This run uses the IHP SG13G2 PDK with a modified .lib file. The gates' delay, capacitance and power values were changed, so the results differ from those of the original IHP SG13G2. The other PDK files (.lef, .gds, wire RC) are unchanged.

`src/rtl/vslc_pkg.sv`:
```
// Shared opcode constants, FSM state encoding and byte classification for the VSLC scan sequencer.
package vslc_pkg;

  localparam logic [7:0] OP_NOP_END = 8'hFF;
  localparam logic [3:0] SPARAM_HI  = 4'hA;

  typedef enum logic [2:0] {
    IDLE,
    START,
    FETCH0,
    FETCH1,
    ISSUE0,
    ISSUE1,
    END,
    WAIT
  } state_e;

  function automatic logic is_sparam(input logic [7:0] b);
    return b[7:4] == SPARAM_HI;
  endfunction

endpackage

```
`src/rtl/vslc_scan_sequencer_if.sv`:
```
// Control, program-memory and executor signals of the scan sequencer.
// Memory reads hold mem_addr stable with mem_rd until mem_valid strobes.
interface vslc_scan_sequencer_if #(
  parameter int ADDR_W   = 8,
  parameter int PERIOD_W = 16
);
  logic                run;
  logic [ADDR_W-1:0]   prog_len;
  logic [PERIOD_W-1:0] scan_period;
  logic [ADDR_W-1:0]   mem_addr;
  logic                mem_rd;
  logic [7:0]          mem_data;
  logic                mem_valid;
  logic [7:0]          ui_in;
  logic [7:0]          ui_snap;
  logic [7:0]          ui_prev;
  logic [7:0]          instr;
  logic                instr_ready;
  logic                scan_start;
  logic                scan_done;
  logic                busy;
  logic                overrun;
  logic                trunc_err;

  modport master (
    input  run, prog_len, scan_period, mem_data, mem_valid, ui_in,
    output mem_addr, mem_rd, ui_snap, ui_prev, instr, instr_ready,
           scan_start, scan_done, busy, overrun, trunc_err
  );

  modport slave (
    output run, prog_len, scan_period, mem_data, mem_valid, ui_in,
    input  mem_addr, mem_rd, ui_snap, ui_prev, instr, instr_ready,
           scan_start, scan_done, busy, overrun, trunc_err
  );
endinterface

```
`src/rtl/vslc_scan_timer.sv`:
```
// Scan period counter: reads 0 during START, then counts up and saturates at all-ones.
// expired_o is high once the period has elapsed, or always when the period is 0 (free-run).
module vslc_scan_timer #(
  parameter int PERIOD_W = 16
) (
  input  logic                clk,
  input  logic                rst,
  input  logic                clear_i,
  input  logic [PERIOD_W-1:0] period_i,
  output logic                expired_o
);

  localparam logic [PERIOD_W-1:0] ONE = 1;

  logic [PERIOD_W-1:0] cnt_q, cnt_d;

  always_comb begin
    cnt_d = cnt_q;
    if (clear_i) begin
      cnt_d = '0;
    end else if (cnt_q != '1) begin
      cnt_d = cnt_q + ONE;
    end
  end

  always_ff @(posedge clk or posedge rst) begin
    if (rst) begin
      cnt_q <= '0;
    end else begin
      cnt_q <= cnt_d;
    end
  end

  assign expired_o = (period_i == '0) || (cnt_q >= (period_i - ONE));

endmodule

```
`src/rtl/vslc_scan_sequencer.sv`:
```
// Fetches program bytes and issues them to the executor once per scan, keeping sparam pairs adjacent.
// One fetch cycle per byte plus memory latency, one issue cycle per byte; memory stalls via mem_valid.
module vslc_scan_sequencer
  import vslc_pkg::*;
#(
  parameter int ADDR_W   = 8,
  parameter int PERIOD_W = 16
) (
  input  logic                  clk,
  input  logic                  rst,
  vslc_scan_sequencer_if.master bus
);

  localparam logic [ADDR_W:0]   PC_ONE   = 1;
  localparam logic [ADDR_W:0]   PC_TWO   = 2;
  localparam logic [ADDR_W-1:0] ADDR_ONE = 1;

  state_e          state_q, state_d;
  logic [ADDR_W:0] pc_q, pc_d;
  logic [7:0]      buf0_q, buf0_d, buf1_q, buf1_d;
  logic            pair_q, pair_d;
  logic [7:0]      snap_q, snap_d, prev_q, prev_d;
  logic            overrun_q, overrun_d, trunc_q, trunc_d;

  logic            mem_rd_c, instr_rdy_c, expired, timer_clr, in_scan;
  logic [7:0]      instr_c;
  logic [ADDR_W:0] len_ext;

  assign len_ext   = {1'b0, bus.prog_len};
  assign timer_clr = (state_d == START);
  assign in_scan   = state_q inside {FETCH0, FETCH1, ISSUE0, ISSUE1};

  vslc_scan_timer #(.PERIOD_W(PERIOD_W)) u_timer (
    .clk      (clk),
    .rst      (rst),
    .clear_i  (timer_clr),
    .period_i (bus.scan_period),
    .expired_o(expired)
  );

  always_comb begin
    state_d     = state_q;
    pc_d        = pc_q;
    buf0_d      = buf0_q;
    buf1_d      = buf1_q;
    pair_d      = pair_q;
    snap_d      = snap_q;
    prev_d      = prev_q;
    overrun_d   = overrun_q;
    trunc_d     = trunc_q;
    mem_rd_c    = 1'b0;
    instr_c     = OP_NOP_END;
    instr_rdy_c = 1'b0;

    case (state_q)
      IDLE: begin
        if (bus.run) begin
          state_d = START;
        end else begin
          overrun_d = 1'b0;
          trunc_d   = 1'b0;
        end
      end
      START: begin
        prev_d  = snap_q;
        snap_d  = bus.ui_in;
        pc_d    = '0;
        pair_d  = 1'b0;
        state_d = (bus.prog_len == '0) ? END : FETCH0;
      end
      FETCH0: begin
        if (!bus.run) begin
          state_d = IDLE;
        end else begin
          mem_rd_c = 1'b1;
          if (bus.mem_valid) begin
            buf0_d = bus.mem_data;
            if (bus.mem_data == OP_NOP_END || pc_q == len_ext) begin
              state_d = END;
            end else if (is_sparam(bus.mem_data)) begin
              // A sparam with no room for its parameter byte is dropped, not issued alone.
              if (pc_q + PC_ONE == len_ext) begin
                trunc_d = 1'b1;
                state_d = END;
              end else begin
                pair_d  = 1'b1;
                state_d = FETCH1;
              end
            end else begin
              state_d = ISSUE0;
            end
          end
        end
      end
      FETCH1: begin
        mem_rd_c = 1'b1;
        if (bus.mem_valid) begin
          buf1_d  = bus.mem_data;
          state_d = ISSUE0;
        end
      end
      ISSUE0: begin
        instr_c     = buf0_q;
        instr_rdy_c = 1'b1;
        if (pair_q) begin
          state_d = ISSUE1;
        end else begin
          pc_d    = pc_q + PC_ONE;
          state_d = bus.run ? FETCH0 : IDLE;
        end
      end
      ISSUE1: begin
        instr_c     = buf1_q;
        instr_rdy_c = 1'b1;
        pair_d      = 1'b0;
        pc_d        = pc_q + PC_TWO;
        state_d     = bus.run ? FETCH0 : IDLE;
      end
      END, WAIT: begin
        if (!bus.run) begin
          state_d = IDLE;
        end else if (expired) begin
          state_d = START;
        end else begin
          state_d = WAIT;
        end
      end
      default: state_d = IDLE;
    endcase

    if (in_scan && bus.scan_period != '0 && expired) begin
      overrun_d = 1'b1;
    end
  end

  always_ff @(posedge clk or posedge rst) begin
    if (rst) begin
      state_q   <= IDLE;
      pc_q      <= '0;
      buf0_q    <= OP_NOP_END;
      buf1_q    <= OP_NOP_END;
      pair_q    <= 1'b0;
      snap_q    <= '0;
      prev_q    <= '0;
      overrun_q <= 1'b0;
      trunc_q   <= 1'b0;
    end else begin
      state_q   <= state_d;
      pc_q      <= pc_d;
      buf0_q    <= buf0_d;
      buf1_q    <= buf1_d;
      pair_q    <= pair_d;
      snap_q    <= snap_d;
      prev_q    <= prev_d;
      overrun_q <= overrun_d;
      trunc_q   <= trunc_d;
    end
  end

  assign bus.mem_addr    = pc_q[ADDR_W-1:0] + ((state_q == FETCH1) ? ADDR_ONE : '0);
  assign bus.mem_rd      = mem_rd_c;
  assign bus.instr       = instr_c;
  assign bus.instr_ready = instr_rdy_c;
  assign bus.ui_snap     = snap_q;
  assign bus.ui_prev     = prev_q;
  assign bus.scan_start  = (state_q == START);
  assign bus.scan_done   = (state_q == END);
  assign bus.busy        = (state_q != IDLE);
  assign bus.overrun     = overrun_q;
  assign bus.trunc_err   = trunc_q;

endmodule

```
`src/flat_wrapper.sv`:
```
// flat-port wrapper written by rule: the top's interface ports become plain ports
module vslc_scan_sequencer_flat import vslc_pkg::*;
#(
  parameter int ADDR_W   = 8,
  parameter int PERIOD_W = 16
)
  (clk, rst, bus_run, bus_prog_len, bus_scan_period, bus_mem_data, bus_mem_valid, bus_ui_in, bus_mem_addr, bus_mem_rd, bus_ui_snap, bus_ui_prev, bus_instr, bus_instr_ready, bus_scan_start, bus_scan_done, bus_busy, bus_overrun, bus_trunc_err);
  vslc_scan_sequencer_if #(.ADDR_W(ADDR_W), .PERIOD_W(PERIOD_W)) bus_i ();
  input  logic clk;
  input  logic rst;
  input wire logic [$bits(bus_i.run)-1:0] bus_run;
  input wire logic [$bits(bus_i.prog_len)-1:0] bus_prog_len;
  input wire logic [$bits(bus_i.scan_period)-1:0] bus_scan_period;
  input wire logic [$bits(bus_i.mem_data)-1:0] bus_mem_data;
  input wire logic [$bits(bus_i.mem_valid)-1:0] bus_mem_valid;
  input wire logic [$bits(bus_i.ui_in)-1:0] bus_ui_in;
  output wire logic [$bits(bus_i.mem_addr)-1:0] bus_mem_addr;
  output wire logic [$bits(bus_i.mem_rd)-1:0] bus_mem_rd;
  output wire logic [$bits(bus_i.ui_snap)-1:0] bus_ui_snap;
  output wire logic [$bits(bus_i.ui_prev)-1:0] bus_ui_prev;
  output wire logic [$bits(bus_i.instr)-1:0] bus_instr;
  output wire logic [$bits(bus_i.instr_ready)-1:0] bus_instr_ready;
  output wire logic [$bits(bus_i.scan_start)-1:0] bus_scan_start;
  output wire logic [$bits(bus_i.scan_done)-1:0] bus_scan_done;
  output wire logic [$bits(bus_i.busy)-1:0] bus_busy;
  output wire logic [$bits(bus_i.overrun)-1:0] bus_overrun;
  output wire logic [$bits(bus_i.trunc_err)-1:0] bus_trunc_err;
  assign bus_i.run = bus_run;
  assign bus_i.prog_len = bus_prog_len;
  assign bus_i.scan_period = bus_scan_period;
  assign bus_i.mem_data = bus_mem_data;
  assign bus_i.mem_valid = bus_mem_valid;
  assign bus_i.ui_in = bus_ui_in;
  assign bus_mem_addr = bus_i.mem_addr;
  assign bus_mem_rd = bus_i.mem_rd;
  assign bus_ui_snap = bus_i.ui_snap;
  assign bus_ui_prev = bus_i.ui_prev;
  assign bus_instr = bus_i.instr;
  assign bus_instr_ready = bus_i.instr_ready;
  assign bus_scan_start = bus_i.scan_start;
  assign bus_scan_done = bus_i.scan_done;
  assign bus_busy = bus_i.busy;
  assign bus_overrun = bus_i.overrun;
  assign bus_trunc_err = bus_i.trunc_err;
  vslc_scan_sequencer #(.ADDR_W(ADDR_W), .PERIOD_W(PERIOD_W)) u_core (.clk(clk), .rst(rst), .bus(bus_i));
endmodule
```
`config.mk`:
```
export PLATFORM = ihp-sg13g2
export DESIGN_NAME = vslc_scan_sequencer_flat
export DESIGN_NICKNAME = d
export VERILOG_FILES = /design/src/rtl/vslc_pkg.sv /design/src/rtl/vslc_scan_sequencer_if.sv /design/src/rtl/vslc_scan_timer.sv /design/src/rtl/vslc_scan_sequencer.sv /design/src/flat_wrapper.sv
export SDC_FILE = /design/constraint.sdc
export NUM_CORES = 1
export LEC_CHECK = 0
export BUFFER_PORTS_ARGS = -buffer_cell sg13g2_buf_2
export CAP_MARGIN = 40
export CORE_ASPECT_RATIO = 0.8
export CORE_MARGIN = 20
export CORE_UTILIZATION = 55
export DETAILED_ROUTE_END_ITERATION = 8
export LIB_FILES = /design/modified/sg13g2_stdcell_typ_1p20V_25C.lib
export PLACE_DENSITY_LB_ADDON = 0.3
export SKIP_CTS_REPAIR_TIMING = 1
export SLEW_MARGIN = 10
export SYNTH_ARGS = -nofsm -noshare
export SYNTH_HDL_FRONTEND = slang
export SYNTH_SLANG_ARGS = --single-unit
```
`constraint.sdc`:
```
create_clock -name clk -period 3.52 [get_ports clk]
set_input_delay 0.176 -clock clk [delete_from_list [all_inputs] [get_ports clk]]
set_output_delay 0.176 -clock clk [all_outputs]
set_load 0.01 [all_outputs]
```
`ihp-sg13g2_excerpts/config.mk`:
```
# Some lines of ihp-sg13g2/config.mk
# The design's config.mk overrides what is set with ?=.
export DONT_USE_CELLS += \
sg13g2_lgcp_1 \
sg13g2_sighold \
sg13g2_slgcp_1 \
sg13g2_dfrbp_2
export CORE_MARGIN ?= 17.5
export PLACE_DENSITY ?= 0.65
export MIN_ROUTING_LAYER    ?= Metal2
export MAX_ROUTING_LAYER    ?= Metal5
```
`ihp-sg13g2_excerpts/tech.lef`:
```
# Some lines of ihp-sg13g2/lef/sg13g2_tech.lef
LAYER Metal1
  TYPE ROUTING ;
  DIRECTION HORIZONTAL ;
  PITCH 0.42 ;
  WIDTH 0.16 ;
END Metal1
LAYER Metal2
  TYPE ROUTING ;
  DIRECTION VERTICAL ;
  PITCH 0.48 ;
  WIDTH 0.20 ;
END Metal2
LAYER Metal3
  TYPE ROUTING ;
  DIRECTION HORIZONTAL ;
  PITCH 0.42 ;
  WIDTH 0.20 ;
END Metal3
LAYER Metal4
  TYPE ROUTING ;
  DIRECTION VERTICAL ;
  PITCH 0.48 ;
  WIDTH 0.20 ;
END Metal4
LAYER Metal5
  TYPE ROUTING ;
  DIRECTION HORIZONTAL ;
  PITCH 0.42 ;
  WIDTH 0.20 ;
END Metal5
# Some lines of ihp-sg13g2/lef/sg13g2_stdcell.lef
SITE CoreSite
  CLASS CORE ;
  SIZE 0.48 BY 3.78 ;
END CoreSite
```
`ihp-sg13g2_excerpts/setRC.tcl`:
```
# Some lines of ihp-sg13g2/setRC.tcl
# Resistance in kohm and capacitance in pF, per um of wire. Final timing uses extracted values instead.
set_layer_rc -layer Metal2 -resistance 2.53519E-03 -capacitance 1.69121E-04
set_layer_rc -layer Metal3 -resistance 1.54329E-03 -capacitance 1.82832E-04
set_layer_rc -layer Metal4 -resistance 6.31424E-04 -capacitance 1.66454E-04
set_layer_rc -layer Metal5 -resistance 6.84051E-04 -capacitance 8.57431E-05
set_wire_rc -signal -resistance 2.07259E-03 -capacitance 1.73072E-04
set_wire_rc -clock -resistance 2.48603E-03 -capacitance 1.44812E-04
```
`ihp-sg13g2_excerpts/modified/cells.lib`:
```
/* Modified .lib (not the original IHP SG13G2 values) */
/* Excerpt of the modified library that the flow read. It holds, for a selection of cell families,
   the type with the most total area after synthesis of run 1. It also covers part of the worst
   setup path after layout of run 1. Some of that path's arcs have their delay table, with only the
   index points near the path's slews and loads. Where several tables fit an arc's edges, the
   slowest sets its delay; tables that set no delay on this path are left out. Further tables are
   examples, with their first few index points only. Everything else is left out. */
/* /design/modified/sg13g2_stdcell_typ_1p20V_25C.lib (modified) */
library (sg13g2_stdcell_typ_1p20V_25C) {
  delay_model : table_lookup;
  capacitive_load_unit (1,pf);
  leakage_power_unit : "1pW";
  time_unit : "1ns";
  voltage_unit : "1V";
  input_threshold_pct_fall : 50;
  input_threshold_pct_rise : 50;
  nom_voltage : 1.2;
  output_threshold_pct_fall : 50;
  output_threshold_pct_rise : 50;
  slew_lower_threshold_pct_fall : 20;
  slew_lower_threshold_pct_rise : 20;
  slew_upper_threshold_pct_fall : 80;
  slew_upper_threshold_pct_rise : 80;
  power_lut_template (POWER_7x7ds1) {
    variable_1 : input_transition_time;
    variable_2 : total_output_net_capacitance;
  }
  lu_table_template (TIMING_DELAY_7x7ds1) {
    variable_1 : input_net_transition;
    variable_2 : total_output_net_capacitance;
  }
  power_lut_template (passive_POWER_7x1ds1) {
    variable_1 : input_transition_time;
  }
  cell (sg13g2_a21oi_1) {
    area : 9.072;
    cell_leakage_power : 175.15;
    pin (Y) {
      direction : "output";
      function : "!((A1*A2)+B1)";
    }
    pin (A1) {
      direction : "input";
      capacitance : 0.002381;
    }
    pin (A2) {
      direction : "input";
      capacitance : 0.0024091;
    }
    pin (B1) {
      direction : "input";
      capacitance : 0.00227385;
    }
  }
  cell (sg13g2_a221oi_1) {
    area : 14.5152;
    pin (Y) {
      direction : "output";
      function : "!((A1*A2)+(B1*B2)+C1)";
      timing () {
        related_pin : "A2";
        timing_sense : negative_unate;
        timing_type : combinational;
        when : "(A1 * B1 * !B2 * !C1)";
        cell_rise (TIMING_DELAY_7x7ds1) {
          index_1 ("0.0186, 0.0966, 0.174");
          index_2 ("0.001, 0.0234");
          values ( \
            "0.186235, 0.499698", \
            "0.233754, 0.549191", \
            "0.266037, 0.585959" \
          );
        }
      }
    }
    pin (A1) {
      direction : "input";
      capacitance : 0.00234357;
    }
    pin (A2) {
      direction : "input";
      capacitance : 0.00237195;
    }
    pin (B1) {
      direction : "input";
      capacitance : 0.00231038;
    }
    pin (B2) {
      direction : "input";
      capacitance : 0.00238627;
    }
    pin (C1) {
      direction : "input";
      capacitance : 0.00225616;
    }
  }
  cell (sg13g2_and2_1) {
    area : 9.072;
    pin (X) {
      direction : "output";
      function : "(A*B)";
      timing () {
        related_pin : "B";
        timing_sense : positive_unate;
        timing_type : combinational;
        cell_rise (TIMING_DELAY_7x7ds1) {
          index_1 ("0.0966, 0.174, 0.3294");
          index_2 ("0.001, 0.0234, 0.039, 0.0648");
          values ( \
            "0.146566, 0.246836, 0.309686, 0.412855", \
            "0.176918, 0.278914, 0.341846, 0.445203", \
            "0.2207, 0.32633, 0.38915, 0.492447" \
          );
        }
      }
    }
    pin (A) {
      direction : "input";
      capacitance : 0.00205947;
    }
    pin (B) {
      direction : "input";
      capacitance : 0.00205426;
    }
  }
  cell (sg13g2_and3_1) {
    area : 12.7008;
    cell_leakage_power : 196.527;
    pin (X) {
      direction : "output";
      function : "(A*B*C)";
    }
    pin (A) {
      direction : "input";
      capacitance : 0.00205393;
    }
    pin (B) {
      direction : "input";
      capacitance : 0.00203667;
    }
    pin (C) {
      direction : "input";
      capacitance : 0.00204321;
    }
  }
  cell (sg13g2_buf_1) {
    area : 7.2576;
    cell_leakage_power : 169.888;
    pin (X) {
      direction : "output";
      function : "A";
      timing () {
        related_pin : "A";
        timing_sense : positive_unate;
        timing_type : combinational;
        cell_rise (TIMING_DELAY_7x7ds1) {
          index_1 ("0.0186, 0.0966, 0.174");
          index_2 ("0.001, 0.0234, 0.039");
          values ( \
            "0.0651082, 0.151063, 0.208147", \
            "0.108696, 0.195489, 0.252666", \
            "0.135962, 0.22372, 0.280789" \
          );
        }
      }
    }
    pin (A) {
      direction : "input";
      capacitance : 0.00183335;
    }
  }
  cell (sg13g2_dfrbpq_1) {
    area : 48.9888;
    cell_leakage_power : 454.359;
    pin (Q) {
      direction : "output";
      function : "IQ";
      timing () {
        related_pin : "CLK";
        timing_sense : non_unate;
        timing_type : rising_edge;
        cell_rise (TIMING_DELAY_7x7ds1) {
          index_1 ("0.0186, 0.0966");
          index_2 ("0.0234, 0.039");
          values ( \
            "0.383292, 0.458229", \
            "0.449284, 0.524422" \
          );
        }
      }
    }
    pin (CLK) {
      direction : "input";
      capacitance : 0.00288047;
      internal_power () {
        rise_power (passive_POWER_7x1ds1) {
          index_1 ("0.0186, 0.0966, 0.174");
          values ( \
            "0.010384, 0.0100209, 0.0100457" \
          );
        }
      }
    }
    pin (D) {
      direction : "input";
      capacitance : 0.0014764;
    }
    pin (RESET_B) {
      direction : "input";
      capacitance : 0.00529013;
    }
    ff (IQ,IQN) {
      clear : "RESET_B'";
      clocked_on : "CLK";
      next_state : "D";
    }
  }
  cell (sg13g2_inv_1) {
    area : 5.4432;
    cell_leakage_power : 73.0837;
    pin (Y) {
      direction : "output";
      function : "!(A)";
      timing () {
        related_pin : "A";
        timing_sense : negative_unate;
        timing_type : combinational;
        cell_rise (TIMING_DELAY_7x7ds1) {
          index_1 ("0.0186, 0.0966, 0.174");
          index_2 ("0.001, 0.0234");
          values ( \
            "0.024472, 0.101027", \
            "0.0474017, 0.151581", \
            "0.0588566, 0.191626" \
          );
        }
      }
    }
    pin (A) {
      direction : "input";
      capacitance : 0.00209324;
    }
  }
  cell (sg13g2_mux2_1) {
    area : 18.144;
    cell_leakage_power : 201.998;
    pin (X) {
      direction : "output";
      function : "(!S*A0)+(S*A1)";
      timing () {
        related_pin : "A0";
        timing_sense : positive_unate;
        timing_type : combinational;
        cell_rise (TIMING_DELAY_7x7ds1) {
          index_1 ("0.0186, 0.0966");
          index_2 ("0.001, 0.0234");
          values ( \
            "0.150859, 0.28571", \
            "0.218673, 0.354159" \
          );
        }
      }
      internal_power () {
        related_pin : "S";
        rise_power (POWER_7x7ds1) {
          index_1 ("0.0186, 0.0966");
          index_2 ("0.001, 0.0234");
          values ( \
            "0.00925831, 0.00964652", \
            "0.00916514, 0.00953366" \
          );
        }
      }
    }
    pin (A0) {
      direction : "input";
      capacitance : 0.00191858;
    }
    pin (A1) {
      direction : "input";
      capacitance : 0.00199038;
    }
    pin (S) {
      direction : "input";
      capacitance : 0.00348471;
    }
  }
  cell (sg13g2_nand2_1) {
    area : 7.2576;
    cell_leakage_power : 72.3086;
    pin (Y) {
      direction : "output";
      function : "!(A*B)";
    }
    pin (A) {
      direction : "input";
      capacitance : 0.00279935;
    }
    pin (B) {
      direction : "input";
      capacitance : 0.00288878;
    }
  }
  cell (sg13g2_nand3_1) {
    area : 9.072;
    pin (Y) {
      direction : "output";
      function : "!(A*B*C)";
      timing () {
        related_pin : "C";
        timing_sense : negative_unate;
        timing_type : combinational;
        cell_fall (TIMING_DELAY_7x7ds1) {
          index_1 ("0.0186, 0.0966, 0.174");
          index_2 ("0.001, 0.0234");
          values ( \
            "0.108587, 0.365775", \
            "0.157497, 0.42515", \
            "0.189789, 0.475348" \
          );
        }
      }
    }
    pin (A) {
      direction : "input";
      capacitance : 0.00279338;
    }
    pin (B) {
      direction : "input";
      capacitance : 0.00291921;
    }
    pin (C) {
      direction : "input";
      capacitance : 0.00288979;
    }
  }
  cell (sg13g2_nor2b_1) {
    area : 9.072;
    pin (Y) {
      direction : "output";
      function : "!(A+!B_N)";
      timing () {
        related_pin : "A";
        timing_sense : negative_unate;
        timing_type : combinational;
        cell_fall (TIMING_DELAY_7x7ds1) {
          index_1 ("0.3294, 0.6408, 1.263");
          index_2 ("0.001, 0.0234");
          values ( \
            "0.106577, 0.318601", \
            "0.13519, 0.435181", \
            "0.168899, 0.595786" \
          );
        }
      }
    }
    pin (A) {
      direction : "input";
      capacitance : 0.00216338;
    }
    pin (B_N) {
      direction : "input";
      capacitance : 0.00167679;
    }
  }
  cell (sg13g2_nor3_1) {
    area : 9.072;
    cell_leakage_power : 135.019;
    pin (Y) {
      direction : "output";
      function : "!(A+B+C)";
    }
    pin (A) {
      direction : "input";
      capacitance : 0.00222813;
    }
    pin (B) {
      direction : "input";
      capacitance : 0.00223647;
    }
    pin (C) {
      direction : "input";
      capacitance : 0.00214508;
    }
  }
  cell (sg13g2_o21ai_1) {
    area : 9.072;
    cell_leakage_power : 217.821;
    pin (Y) {
      direction : "output";
      function : "!((A1+A2)*B1)";
      timing () {
        related_pin : "A1";
        timing_sense : negative_unate;
        timing_type : combinational;
        cell_rise (TIMING_DELAY_7x7ds1) {
          index_1 ("0.0186, 0.0966, 0.174");
          index_2 ("0.001, 0.0234, 0.039");
          values ( \
            "0.0909044, 0.304133, 0.450138", \
            "0.129674, 0.348204, 0.494594", \
            "0.154882, 0.38592, 0.532847" \
          );
        }
      }
      internal_power () {
        related_pin : "B1";
        rise_power (POWER_7x7ds1) {
          index_1 ("0.0186, 0.0966, 0.174");
          index_2 ("0.001, 0.0234");
          values ( \
            "0.00198506, 0.00258703", \
            "0.00180529, 0.00231037", \
            "0.00197909, 0.00214082" \
          );
        }
      }
    }
    pin (A1) {
      direction : "input";
      capacitance : 0.00273096;
    }
    pin (A2) {
      direction : "input";
      capacitance : 0.00270589;
    }
    pin (B1) {
      direction : "input";
      capacitance : 0.0025998;
    }
  }
  cell (sg13g2_or2_1) {
    area : 9.072;
    cell_leakage_power : 122.938;
    pin (X) {
      direction : "output";
      function : "(A+B)";
      timing () {
        related_pin : "B";
        timing_sense : positive_unate;
        timing_type : combinational;
        cell_fall (TIMING_DELAY_7x7ds1) {
          index_1 ("0.0966, 0.174, 0.3294, 0.6408");
          index_2 ("0.001, 0.0234");
          values ( \
            "0.212359, 0.330518", \
            "0.253161, 0.374047", \
            "0.312682, 0.439002", \
            "0.394634, 0.53309" \
          );
        }
      }
    }
    pin (A) {
      direction : "input";
      capacitance : 0.00219719;
    }
    pin (B) {
      direction : "input";
      capacitance : 0.00204444;
    }
  }
  cell (sg13g2_xnor2_1) {
    area : 14.5152;
    cell_leakage_power : 272.674;
    pin (Y) {
      direction : "output";
      function : "!(A^B)";
      timing () {
        related_pin : "A";
        timing_sense : non_unate;
        timing_type : combinational;
        cell_rise (TIMING_DELAY_7x7ds1) {
          index_1 ("0.0186, 0.0966");
          index_2 ("0.001, 0.0234");
          values ( \
            "0.0630995, 0.216241", \
            "0.0950478, 0.253556" \
          );
        }
      }
    }
    pin (A) {
      direction : "input";
      capacitance : 0.00505961;
    }
    pin (B) {
      direction : "input";
      capacitance : 0.00457948;
    }
  }
}
```
Results with the modified .lib:
## Word-level counts from Yosys, hierarchy flattened

Cells that the tools add are included.

| operators by class | value |
|---|---|
| $add $sub $neg | 5 |
| $lt $le $gt $ge | 1 |
| eq/ne operators | 22 |
| muxes and demuxes | 37 |
| reduce and logical (&&, ||, !) cells | 24 |

Operators with widths:

| operator | number |
|---|---|
| 3-bit 2-to-1 mux | 11 |
| 16-bit 2-to-1 mux | 2 |
| 9-bit one-hot mux with 3 select lines | 1 |
| 3-bit one-hot mux with 7 select lines | 1 |
| 9-bit by 8-bit equality test with 1-bit output | 2 |
| 16-bit by 1-bit adder with 16-bit output (second input constant) | 1 |
| 16-bit greater-or-equal comparator | 1 |
| 16-bit zero test | 1 |
| 1-bit 2-to-1 mux | 16 |
| 16-bit inequality test (second input constant) | 1 |
| 2-bit inequality test (second input constant) | 8 |
| 8-bit one-hot mux with 2 select lines | 1 |
| 16-bit nonzero test | 1 |
| 16-bit by 1-bit subtractor with 16-bit output (second input constant) | 1 |
| 3-bit equality test (second input constant) | 4 |
| 9-bit by 1-bit adder with 9-bit output (second input constant) | 1 |
| 9-bit by 2-bit adder with 9-bit output (second input constant) | 1 |
| 9-bit 2-to-1 mux | 1 |
| 8-bit adder | 1 |
| 8-bit equality test (second input constant) | 1 |
| 8-bit zero test | 1 |
| 2-bit nonzero test | 4 |
| 7-bit AND reduction | 1 |
| 3-bit by 1-bit equality test with 1-bit output (second input constant) | 2 |
| 14 further kinds | 24 |

| storage, ports and cells | value |
|---|---|
| register bits after elaboration | 63 |
| bits of input ports | 44 |
| word-level logic and storage cells | 99 |

## Depth between registers and ports, before layout

Gate-level depths: netlist of run 1.

| depth | value |
|---|---|
| word-level depth | 10 |
| gate-level depth with buffers | 13 |
| mapped depth without buffers | 9 |

## Hierarchy

A second synthesis of run 1 with hierarchy kept.

| unflattened totals | value |
|---|---|
| cells, all modules | 482 |
| area, all modules | 7663.6 um^2 |

By module, submodules not included:

| module | instances | cells an instance | area an instance (um^2) |
|---|---|---|---|
| vslc_scan_sequencer | 1 | 295 | 5080.2 |
| vslc_scan_timer | 1 | 187 | 2583.5 |

## Least setup slack after synthesis of run 1

OpenSTA, ideal clock, no wires.

| timing path | value |
|---|---|
| kind | input to register |
| start | input bus_scan_period[0] |
| end | register u_core.state_q[2] |
| library setup time | 0.272 ns |
| arrival time | 2.738 ns |
| data required time | 3.248 ns |
| path slack | 0.510 ns |
| cell stages on the path | 11 |
| cells stage by stage | buf_2 > nor4_2 > nand4_1 > nor3_2 > nor2b_2 > mux2_1 > mux2_1 > a21o_1 > o21ai_1 > buf_4 > nand4_1 |

| between the ends | value |
|---|---|
| word-level cells in the longest chain between the ends | 6 |

RTL lines:

| item | line | RTL |
|---|---|---|
| from (decl) | flat_wrapper.sv:13 | `input wire logic [$bits(bus_i.scan_period)-1:0] bus_scan_period;` |
| 16-bit by 1-bit subtractor with 16-bit output | vslc_scan_timer.sv:34 | `assign expired_o = (period_i == '0) \|\| (cnt_q >= (period_i - ONE));` |
| 16-bit greater-or-equal comparator | vslc_scan_timer.sv:34 |  |
| 1-bit logical OR * | vslc_scan_timer.sv:34 |  |
| 3-bit 2-to-1 mux * | vslc_scan_sequencer.sv:122 | `end else if (expired) begin` |
| 3-bit 2-to-1 mux * | vslc_scan_sequencer.sv:120 | `if (!bus.run) begin` |
| 3-bit one-hot mux with 7 select lines * | vslc_scan_sequencer.sv:55 | `case (state_q)` |
| net u_core.state_d[2] | vslc_scan_sequencer.sv:18 | `state_e state_q, state_d;` |
| to (signal assigned) | vslc_scan_sequencer.sv:148 | `state_q <= state_d;` |
| to (decl) | vslc_scan_sequencer.sv:18 |  |

Mark *: on every way through the listed nets, which the timed path passes. The rest lies on a longest branch.
A chain may end at the register's enable or synchronous reset.

## Worst setup path after layout of run 1

| timing path | value |
|---|---|
| start | register u_core.pc_q[2] |
| end | register u_core.state_q[0] |

| between the ends | value |
|---|---|
| word-level cells in the longest chain between the ends | 8 |

RTL lines:

| item | line | RTL |
|---|---|---|
| from (decl) | vslc_scan_sequencer.sv:19 | `logic [ADDR_W:0] pc_q, pc_d;` |
| from (signal assigned) | vslc_scan_sequencer.sv:149 | `pc_q <= pc_d;` |
| 9-bit by 1-bit adder with 9-bit output | vslc_scan_sequencer.sv:82 | `if (pc_q + PC_ONE == len_ext) begin` |
| 9-bit by 8-bit equality test with 1-bit output | vslc_scan_sequencer.sv:82 |  |
| 3-bit 2-to-1 mux | vslc_scan_sequencer.sv:82 |  |
| 3-bit 2-to-1 mux | vslc_scan_sequencer.sv:80 | `end else if (is_sparam(bus.mem_data)) begin` |
| 3-bit 2-to-1 mux * | vslc_scan_sequencer.sv:78 | `if (bus.mem_data == OP_NOP_END \|\| pc_q == len_ext) begin` |
| 3-bit 2-to-1 mux * | vslc_scan_sequencer.sv:76 | `if (bus.mem_valid) begin` |
| 3-bit 2-to-1 mux * | vslc_scan_sequencer.sv:72 | `if (!bus.run) begin` |
| 3-bit one-hot mux with 7 select lines * | vslc_scan_sequencer.sv:55 |  |
| net u_core.state_d[0] | vslc_scan_sequencer.sv:18 |  |

Marked as above.

## Cells and area after synthesis of run 1, for the excerpt's cell types

Cells by type:

| cell type | number | area (um^2) |
|---|---|---|
| dfrbpq_1 | 63 | 3086.3 |
| o21ai_1 | 58 | 526.2 |
| mux2_1 | 26 | 471.7 |
| nand2_1 | 57 | 413.7 |
| buf_1 | 53 | 384.7 |
| xnor2_1 | 21 | 304.8 |
| a21oi_1 | 28 | 254.0 |
| nor3_1 | 27 | 244.9 |
| nand3_1 | 23 | 208.7 |
| inv_1 | 32 | 174.2 |
| a221oi_1 | 9 | 130.6 |
| and3_1 | 10 | 127.0 |
| nor2b_1 | 14 | 127.0 |
| and2_1 | 9 | 81.6 |
| or2_1 | 5 | 45.4 |
| other types (17) | 108 | 1226.3 |
| total | 543 | 7807.2 |

## Slew, load and delay along the final worst setup path of run 1

With extracted wires. A load is pins plus wire; the timer also models wire resistance, so a delay can differ from the table's value at that load.

| launch | value |
|---|---|
| kind | register to register |
| clock arrival at the launching flip-flop | 0.4120 ns |

Arc by arc:

| cell type | arc | transitions | input wire delay (ns) | input slew (ns) | output load (pF) | cell delay (ns) |
|---|---|---|---|---|---|---|
| dfrbpq_1 | CLK -> Q | rise -> rise | 0.0000 | 0.0415 | 0.0306 | 0.4366 |
| and2_1 | B -> X | rise -> rise | 0.0006 | 0.2240 | 0.0296 | 0.3192 |
| and3_1 | C -> X | rise -> rise | 0.0002 | 0.1855 | 0.0145 | 0.2906 |
| and2_1 | B -> X | rise -> rise | 0.0000 | 0.1145 | 0.0293 | 0.2777 |
| and2_1 | B -> X | rise -> rise | 0.0004 | 0.1838 | 0.0230 | 0.2797 |
| nand3_1 | C -> Y | rise -> fall | 0.0002 | 0.1488 | 0.0069 | 0.2527 |
| or2_1 | B -> X | fall -> fall | 0.0001 | 0.2199 | 0.0031 | 0.2821 |
| a221oi_1 | A2 -> Y | fall -> rise | 0.0000 | 0.0612 | 0.0158 | 0.4206 |
| nor2b_1 | A -> Y | rise -> fall | 0.0003 | 0.4055 | 0.0075 | 0.1817 |
| or2_1 | B -> X | fall -> fall | 0.0001 | 0.1389 | 0.0031 | 0.2458 |

| end of the path | value |
|---|---|
| arrival time | 3.4007 ns |
| data required time | 3.7302 ns |
| path slack | 0.3295 ns |

Results with the modified .lib:
==> results of run 1 <==
[metal layers]
| metal | vias to the layer above | track usage (%) | share of wire, % |
|---|---|---|---|
| Metal4 | 2 | 0 | 2.5 |
| Metal1 | 2095 | - | - |
| Metal3 | 99 | 12.9 | 43 |
| Metal5 | - | 0 | 0.057 |
| Metal2 | 1884 | 22.1 | 55 |
[cell type report]
class / instances / area (um^2) / share of cell area (%)
multi-input cells: 388 / 4080 / 45.8
flip-flops and latches: 63 / 3090 / 34.7
repair buffers: 132 / 1160 / 13.0
clock buffers: 18 / 406 / 4.56
inverters: 32 / 174 / 1.96
[cell usage in the layout (no fill, tap or decap), types with 12 or more instances in the layout]
cell type   n
inv_1      32
buf_1      44
nor2_1     19
a21oi_1    28
a21o_1     12
buf_8      16
dfrbpq_1   63
nand3_1    23
buf_2      82
xnor2_1    21
nand4_1    20
nor2b_1    14
nor3_1     27
nand2_1    57
o21ai_1    58
mux2_1     26
[cells by family after synthesis]
kind of cell	after synthesis
DFF	63
and+or+nand+nor	220
muxes	26
buffers and inverters	92
xor gates and xnor gates	30
AOI/OAI and AO/OA	112
[report_power, final]
part	switching (mW)	total, mW	internal, mW
Clock	0.188	0.677	0.488
Combinational	0.375	0.813	0.438
Sequential	0.0858	1.29	1.20
[final timing paths]
check                            startpoint                    end
min in group asynchronous               rst  u_core.bus.ui_prev[6]
max in group asynchronous               rst         u_core.pc_q[7]
max                          u_core.pc_q[2]      u_core.state_q[0]
min                         bus_mem_data[1]       u_core.buf1_q[1]
max reg2reg                  u_core.pc_q[2]      u_core.state_q[0]
min reg2reg                u_core.buf0_q[4]       u_core.buf0_q[4]
[critical path: stages (launching register included)]
cell	delay [ns]
dfrbpq_1	0.44
and2_1	0.32
and3_1	0.29
and2_1	0.28
and2_1	0.28
nand3_1	0.25
or2_1	0.28
a221oi_1	0.42
nor2b_1	0.18
or2_1	0.25
[flip-flops by register name, indices dropped and copies added, names as in the netlist]
| name | cells |
|---|---|
| u_core.state_q | 3 |
| u_core.bus.ui_prev | 8 |
| u_core.u_timer.cnt_q | 16 |
| u_core.buf1_q | 8 |
| u_core.bus.overrun | 1 |
| u_core.buf0_q | 8 |
| u_core.bus.trunc_err | 1 |
| u_core.pair_q | 1 |
| u_core.pc_q | 9 |
| u_core.bus.ui_snap | 8 |
[per-stage QoR]
stage / power [mW] / cells / hold slack [ns]
after floorplan: 1.82 / 543 / 0.309
after global placement: 2.08 / 609 / 0.413
after detailed placement: 2.10 / 609 / 0.421
after CTS: 2.78 / 627 / -0.0232
after global routing: 2.91 / 633 / 0.000489
final: 2.78 / 633 / 0.0251
==> results.toml, run 1 <==
[global_route]
grt-ovfl-total = 0
antenna_found_initial = 0
grt.total_usage_pct = 8.45
grt_pass1_wl_um = 25600
grt_max_degree = 17
grt_pass1_vias = 4155

[timing]
tns_ns = 0
drv_fanout = 1
fin_worst_skew_ns = 0.00649
min_period_ns = 3.19
fin_ws_ns = 0.330
slew_violations = 0
final_hold_viol_count = 0
tightest_slew_ns = 0.470
setup_viol = 0
rsz0062_at_grt = "false"
timing.fmax_mhz = 313
slew-limit-headroom_pct = 81.2
finalCritPeriodShare_pct = 90.6

[floorplan]
rows = 27
tapCellCount = 0
io_pins = 83
fp.dieArea_mm2 = 0.0254
die_w_um = 173
fp.dieH_um = 147
coreArea_mm2 = 0.0136
initial_utilization_pct = 57.5

[logic_synthesis]
syn_area_per_cell_um2 = 14.4
synth_mux_area_share_pct = 6.04
synthSimpleGateAreaFrac_pct = 26.3
synth-main-ff-cell = "dfrbpq_1"
mappedNetlistNets = 587
ys_seq_area_share_pct = 39.5
yosys-top-cells-area = "dfrbpq_1, o21ai_1, mux2_1"
synth.distinct_cells = 32
syn_inst = 543
synth_compound_area_share_pct = 14.3
ys_ff_latch = 63
yosys-top-cells-count = "dfrbpq_1, o21ai_1, nand2_1, buf_1, inv_1"
synth_top_cell_by_area = "dfrbpq_1"
netlist.area_leader.share_pct = 39.5
synth.most_common_cell = "dfrbpq_1"
synth_area_mm2 = 0.00781
ys_warn_count = 1
synthXorXnorAreaFrac_pct = 5.58
synth_comb_area_leader = "simple AND/OR/NAND/NOR gates"

[drt]
wl_per_cell_um = 24.9
drc = 0
metal3_wirelength_um = 6760
wl_um = 15800
vias_per_cell = 6.45
wl_metal4_um = 395
vias = 4080
drt-initial-drc-count = 256
antenna_left = 0
drt-metal2-wl_um = 8590
drt-pass1-iter-count = 4

[setup_path]
critPathKind = "flop to flop"
cp.arrival_ns = 3.40
r2r_setup_slack_ns = 0.33
worstPathMaxFanout = 7
critPathLaunchType = "flop"
cp.required_ns = 3.73
endpoint_kind = "flop"
reg2reg_depth = 9

[cells_and_area]
diodes = 0
layout.nets = 678
utilization_pct = 65.6
stdcell_area_mm2 = 0.00891
areaGrowthSynthToFinish_pct = 14.1
drive_above_1_share_pct = 16.9
nFillCells = 684

[min_path]
hold_depth = 2
worstHoldPathType = "input port to flop"

[clocking]
clock-root-buffer = "buf_4"
path_clk_slew_ns = 0.04
cts_tree = "built"
cts.sinks = 63
htree_levels = 4
clock_latency_ns = 0.42
cts_made_buffers = 17
clockBufferDepth = 2

[pwr]
p_per_area_mw_per_mm2 = 312
peakVddDrop_uv = 3270
p_leak_nw = 417

[place]
dpl_cell_area_mm2 = 0.00840
place_ws_ns = 0.0588
hpwl_um = 12600
place.gp.congestion = 0.520
port-buffer-count = 82

[run_status]
violations = "max-fanout violations"
outcome = "finished with violations"

[flow_run]
maxCapViolations = 0
No activity file was read; power rests on OpenSTA's default activity.
==> inputs of run 2 (changes only) <==
Settings changed: CORE_ASPECT_RATIO 0.8 to 1.75.
Clock period 3.52 ns to 3 ns, I/O delays scaled along.
Results with the modified .lib:
==> results.toml, run 2 (synthesis results as in run 1) <==
[pwr]
power_mw = 3.87
peakVddDrop_uv = 4390
p_per_area_mw_per_mm2 = 413
p_leak_nw = 396

[clocking]
clock_latency_ns = 0.36
cts_tree = "built"
htree_levels = 4
clock-root-buffer = "buf_8"
path_clk_slew_ns = 0.04
clockBufferDepth = 2
cts.sinks = 63
cts_made_buffers = 17

[global_route]
grt_pass1_wl_um = 25400
grt_use_metal4_pct = 0.130
grt_max_degree = 17
busiest_layer = "Metal2"
grt_pass1_vias = 3899
antenna_found_initial = 0
grt-ovfl-total = 0
metal3_usage_pct = 11.0
grt.total_usage_pct = 8.76
grt_use_metal2_pct = 26.1

[place]
hpwl_um = 13100
port-buffer-count = 82
dpl_cell_area_mm2 = 0.00860
place.gp.congestion = 0.552

[floorplan]
tapCellCount = 0
die_w_um = 130
initial_utilization_pct = 57.5
fp.dieH_um = 198
io_pins = 83
fp.dieArea_mm2 = 0.0257
rows = 40
coreArea_mm2 = 0.0136

[timing]
final_hold_viol_count = 0
drv_fanout = 1
tightest_slew_ns = 0.511
slew_violations = 0
fin_worst_skew_ns = 0.00580
slew-limit-headroom_pct = 79.6
setup_viol = 0
finalCritPeriodShare_pct = 92.3
fin_hold_ws_ns = 0.0301
timing.fmax_mhz = 361
min_period_ns = 2.77
rsz0062_at_grt = "false"

[cells_and_area]
nFillCells = 674
diodes = 0
regMostFlops = "u_core.u_timer.cnt_q"
stdcell_area_mm2 = 0.00938
reg_top3 = "u_core.u_timer.cnt_q (16), u_core.pc_q (9)"
areaGrowthSynthToFinish_pct = 20.2
utilization_pct = 69.1
mostFrequentLayoutCell = "buf_2"
layout_common_cells = "buf_2, buf_1, dfrbpq_1"
layout.nets = 698
largest_reg_flops = 16
drive_above_1_share_pct = 17.9

[drt]
wl_per_cell_um = 25.1
antenna_left = 0
drt-pass1-iter-count = 4
drt-initial-drc-count = 306
wl_um = 16400
drc = 0
vias_per_cell = 6.43
vias = 4202

[setup_path]
critPathKind = "input port to flop"
cp.arrival_ns = 2.86
worstPathMaxFanout = 8
r2r_setup_slack_ns = 0.24
reg2reg_depth = 9
slowest_delay_ns = 0.31
slowest_stage = "a221oi_1"
critPathLaunchType = "input port"
endpoint_kind = "flop"
path_cells = "buf_2 -> nor4_2 -> buf_2 -> buf_1 -> nand4_1 -> xor2_1 -> a221oi_1 -> and3_1 -> o21ai_1 -> a22oi_1 -> buf_1 -> nor4_2 -> buf_2 -> nor4_2"
r2r_start = "u_core.pc_q[2]"
r2r-end = "u_core.state_q[2]"
cp.required_ns = 3.09

[min_path]
whs_endpoint = "u_core.buf0_q[2]"
worstHoldPathType = "input port to flop"
holdCritStartpoint = "bus_mem_data[2]"
hold_depth = 2

[run_status]
violations = "max-fanout violations"
outcome = "finished with violations"

[flow_run]
maxCapViolations = 0
==> run 2: changes by cell type in the layout (fill, tap and decap cells not counted), sizes merged <==
cell	change
buf	+26
dlygate4sd3	-6
==> run 2: report_power, final <==
group	switching [mW]	internal, mW
logic	0.449	0.517
registers	0.106	1.41
clock network	0.268	1.12
total	0.823	3.05
==> run 2: per-stage QoR <==
step / instances / setup WS [ns] / TNS, ns
floorplan: 543 / 0.0162 / 0
global placement: 635 / -0.0173 / -0.0339
detailed placement: 635 / -0.109 / -0.662
CTS: 653 / 0.104 / 0
global route: 653 / 0.00361 / 0
finish: 653 / 0.230 / 0
==> run 2: worst max-delay path: cells and delay by family <==
family / cells / cell delay [ns]
XOR/XNOR: 1 / 0.17
AND/OR/NAND/NOR: 5 / 1.10
buffers and inverters: 5 / 0.85
AO/OA/AOI/OAI: 3 / 0.59
==> run 2: cell type report <==
type                    count  area, um^2  share of cell area, %
flip-flops and latches     63        3090                   32.9
multi-input cells         388        4100                   43.6
inverters                  32         174                   1.86
repair buffers            152        1260                   13.4
clock buffers              18         764                   8.14
==> run 2: per-layer routing <==
metal	routed length (um)	part of all wire, %	up-vias
Metal2	9750	59	1903
Metal5	17	0.10	-
Metal1	-	-	2142
Metal4	760	4.6	4
Metal3	5870	36	153
==> run 2: worst max-delay path by stage <==
stage                  startpoint                  endpoint  cells past startpoint
2_1_floorplan  bus_scan_period[0]         u_core.state_q[2]                     11
6_report       bus_scan_period[0]   u_core.u_timer.cnt_q[4]                     14
5_1_grt        bus_scan_period[0]   u_core.u_timer.cnt_q[4]                     15
4_1_cts            u_core.pc_q[2]         u_core.state_q[2]                      9
3_5_place_dp   bus_scan_period[0]         u_core.state_q[2]                     13
3_3_place_gp   bus_scan_period[0]  u_core.u_timer.cnt_q[10]                     13
==> inputs of run 3 (changes only) <==
==> constraint.sdc (replaced) <==
create_clock -name clk -period 3 [get_ports clk]
set_input_delay 0.3 -clock clk [delete_from_list [all_inputs] [get_ports clk]]
set_output_delay 0.3 -clock clk [all_outputs]
set_load 0.01 [all_outputs]
Results with the modified .lib:
==> results.toml, run 3 (synthesis results as in run 1) <==
[run_status]
outcome = "finished with violations"
violations = "max-fanout violations, negative setup slack"

[cells_and_area]
mostFrequentLayoutCell = "buf_2"
regMostFlops = "u_core.u_timer.cnt_q"
layout_common_cells = "buf_2, buf_1, dfrbpq_1"
reg_top3 = "u_core.u_timer.cnt_q (16), u_core.pc_q (9)"
multi_input_area_mm2 = 0.00416
diodes = 0
utilization_pct = 71.2
seq_area_mm2 = 0.00309
drive_above_1_share_pct = 20.0
largest_reg_flops = 16
areaGrowthSynthToFinish_pct = 23.8
nFillCells = 639
layout.nets = 715

[setup_path]
endpoint_kind = "flop"
slowest_stage = "a22oi_1"
r2r-end = "u_core.state_q[2]"
r2r_start = "u_core.u_timer.cnt_q[8]"
crit_buf_inv = 4
path_cells = "buf_16 -> nor4_2 -> nand4_1 -> buf_2 -> nor3_2 -> nor2b_2 -> buf_2 -> nand3b_1 -> nand3_1 -> a22oi_1 -> o21ai_1 -> buf_2 -> a221oi_1"
cp.required_ns = 3.07
critPathLaunchType = "input port"
reg2reg_depth = 11
worst_path_most_repeated_cell = "buf_2"
slowest_delay_ns = 0.35
crit_family = "simple AND/OR/NAND/NOR gates"
worstPathMaxFanout = 4
critPathKind = "input port to flop"
r2r_setup_slack_ns = 0.15
cp.arrival_ns = 3.08

[min_path]
whs_endpoint = "u_core.buf1_q[0]"
holdCritStartpoint = "bus_mem_data[0]"
worstHoldPathType = "input port to flop"
hold_depth = 2

[place]
place.gp.congestion = 0.542
hpwl_um = 13100
port-buffer-count = 82
place_ws_ns = -0.304

[clocking]
htree_levels = 4
clock_latency_ns = 0.36
clock-root-buffer = "buf_8"
cts_tree = "built"
clockBufferDepth = 2
cts_made_buffers = 17
path_clk_slew_ns = 0.04
cts.sinks = 63

[drt]
metal3_wirelength_um = 6020
vias_per_cell = 6.40
wl_um = 16900
drt-initial-drc-count = 285
drt-metal2-wl_um = 9880
drc = 0
wl_per_cell_um = 25.2
antenna_left = 0
routed.top_layer = "Metal4"
drt-pass1-iter-count = 4
vias = 4287
wl_metal4_um = 986

[global_route]
grt-ovfl-total = 0
antenna_found_initial = 0
grt.total_usage_pct = 8.83
grt_pass1_vias = 3975
grt_pass1_wl_um = 25800
grt_max_degree = 17

[pwr]
seqPwrFrac_pct = 38.8
clkPwrFrac_pct = 35.5
pwr-share-comb_pct = 25.6
peakVddDrop_uv = 4750
p_sw_uw = 838
intPower_mw = 3.08
p_leak_nw = 386
power_mw = 3.91
p_per_area_mw_per_mm2 = 405
sw_frac_of_total_pct = 21.4

[floorplan]
coreArea_mm2 = 0.0136
rows = 40
fp.dieH_um = 198
fp.dieArea_mm2 = 0.0257
io_pins = 83
initial_utilization_pct = 57.5
die_w_um = 130
tapCellCount = 0

[timing]
drv_fanout = 1
tightest_slew_ns = 0.666
rsz0062_at_grt = "true"
finalCritPeriodShare_pct = 100
slew_violations = 0
final_hold_viol_count = 0
setup_viol = 1
fin_worst_skew_ns = 0.00439
fin_ws_ns = -0.00844
slew-limit-headroom_pct = 73.4
timing.fmax_mhz = 332
min_period_ns = 3.01

[flow_run]
maxCapViolations = 0
==> run 3: cell count changes in the layout (fill, tap and decap cells not counted), moves of 5 or more <==
| cell | before | now |
|---|---|---|
| nor3_1 | 26 | 18 |
| nor3_2 | 3 | 11 |
| buf_2 | 87 | 92 |
| buf_1 | 65 | 73 |
==> run 3: how the worst max path moves through the flow <==
stage,from,to,cells after the start
floorplan,bus_scan_period[1],u_core.state_q[2],11
CTS,bus_scan_period[3],u_core.u_timer.cnt_q[5],14
detailed placement,bus_scan_period[3],u_core.u_timer.cnt_q[3],14
global route,bus_scan_period[3],u_core.u_timer.cnt_q[10],13
global placement,bus_scan_period[3],u_core.state_q[2],13
finish,bus_scan_period[3],u_core.u_timer.cnt_q[10],13
==> run 3: area by class of cell <==
class / instances / share of cell area [%]
Sequential cell: 63 / 32.0
Inverter: 32 / 1.80
Clock buffer: 18 / 7.90
Timing Repair Buffer: 169 / 15.2
Multi-Input combinational cell: 388 / 43.1
==> run 3: metal layers <==
layer   vias up  GRT usage (%)
Metal1     2181              -
Metal2     1957           26.4
Metal3      149           10.7
Metal4        0          0.611
Metal5        -              0
==> run 3: stage by stage <==
stage / cell area, um^2 / hold WS, ns / instances / TNS (ns)
2_1_floorplan: 7890 / 0.433 / 543 / -1.87
3_3_place_gp: 8660 / 0.484 / 639 / -3.33
3_5_place_dp: 8660 / 0.495 / 639 / -4.25
4_1_cts: 9420 / 0.157 / 657 / -0.109
5_1_grt: 9660 / 0.161 / 670 / -1.67
6_report: 9660 / 0.179 / 670 / -0.00844
==> run 3: power by group through the flow <==
stage	clock network, mW	registers (mW)	logic, mW
6_report	1.39	1.52	1.00
5_1_grt	1.43	1.54	1.10
4_1_cts	1.40	1.52	0.984
3_5_place_dp	0	1.53	0.975
3_3_place_gp	0	1.52	0.956
2_1_floorplan	0	1.50	0.651
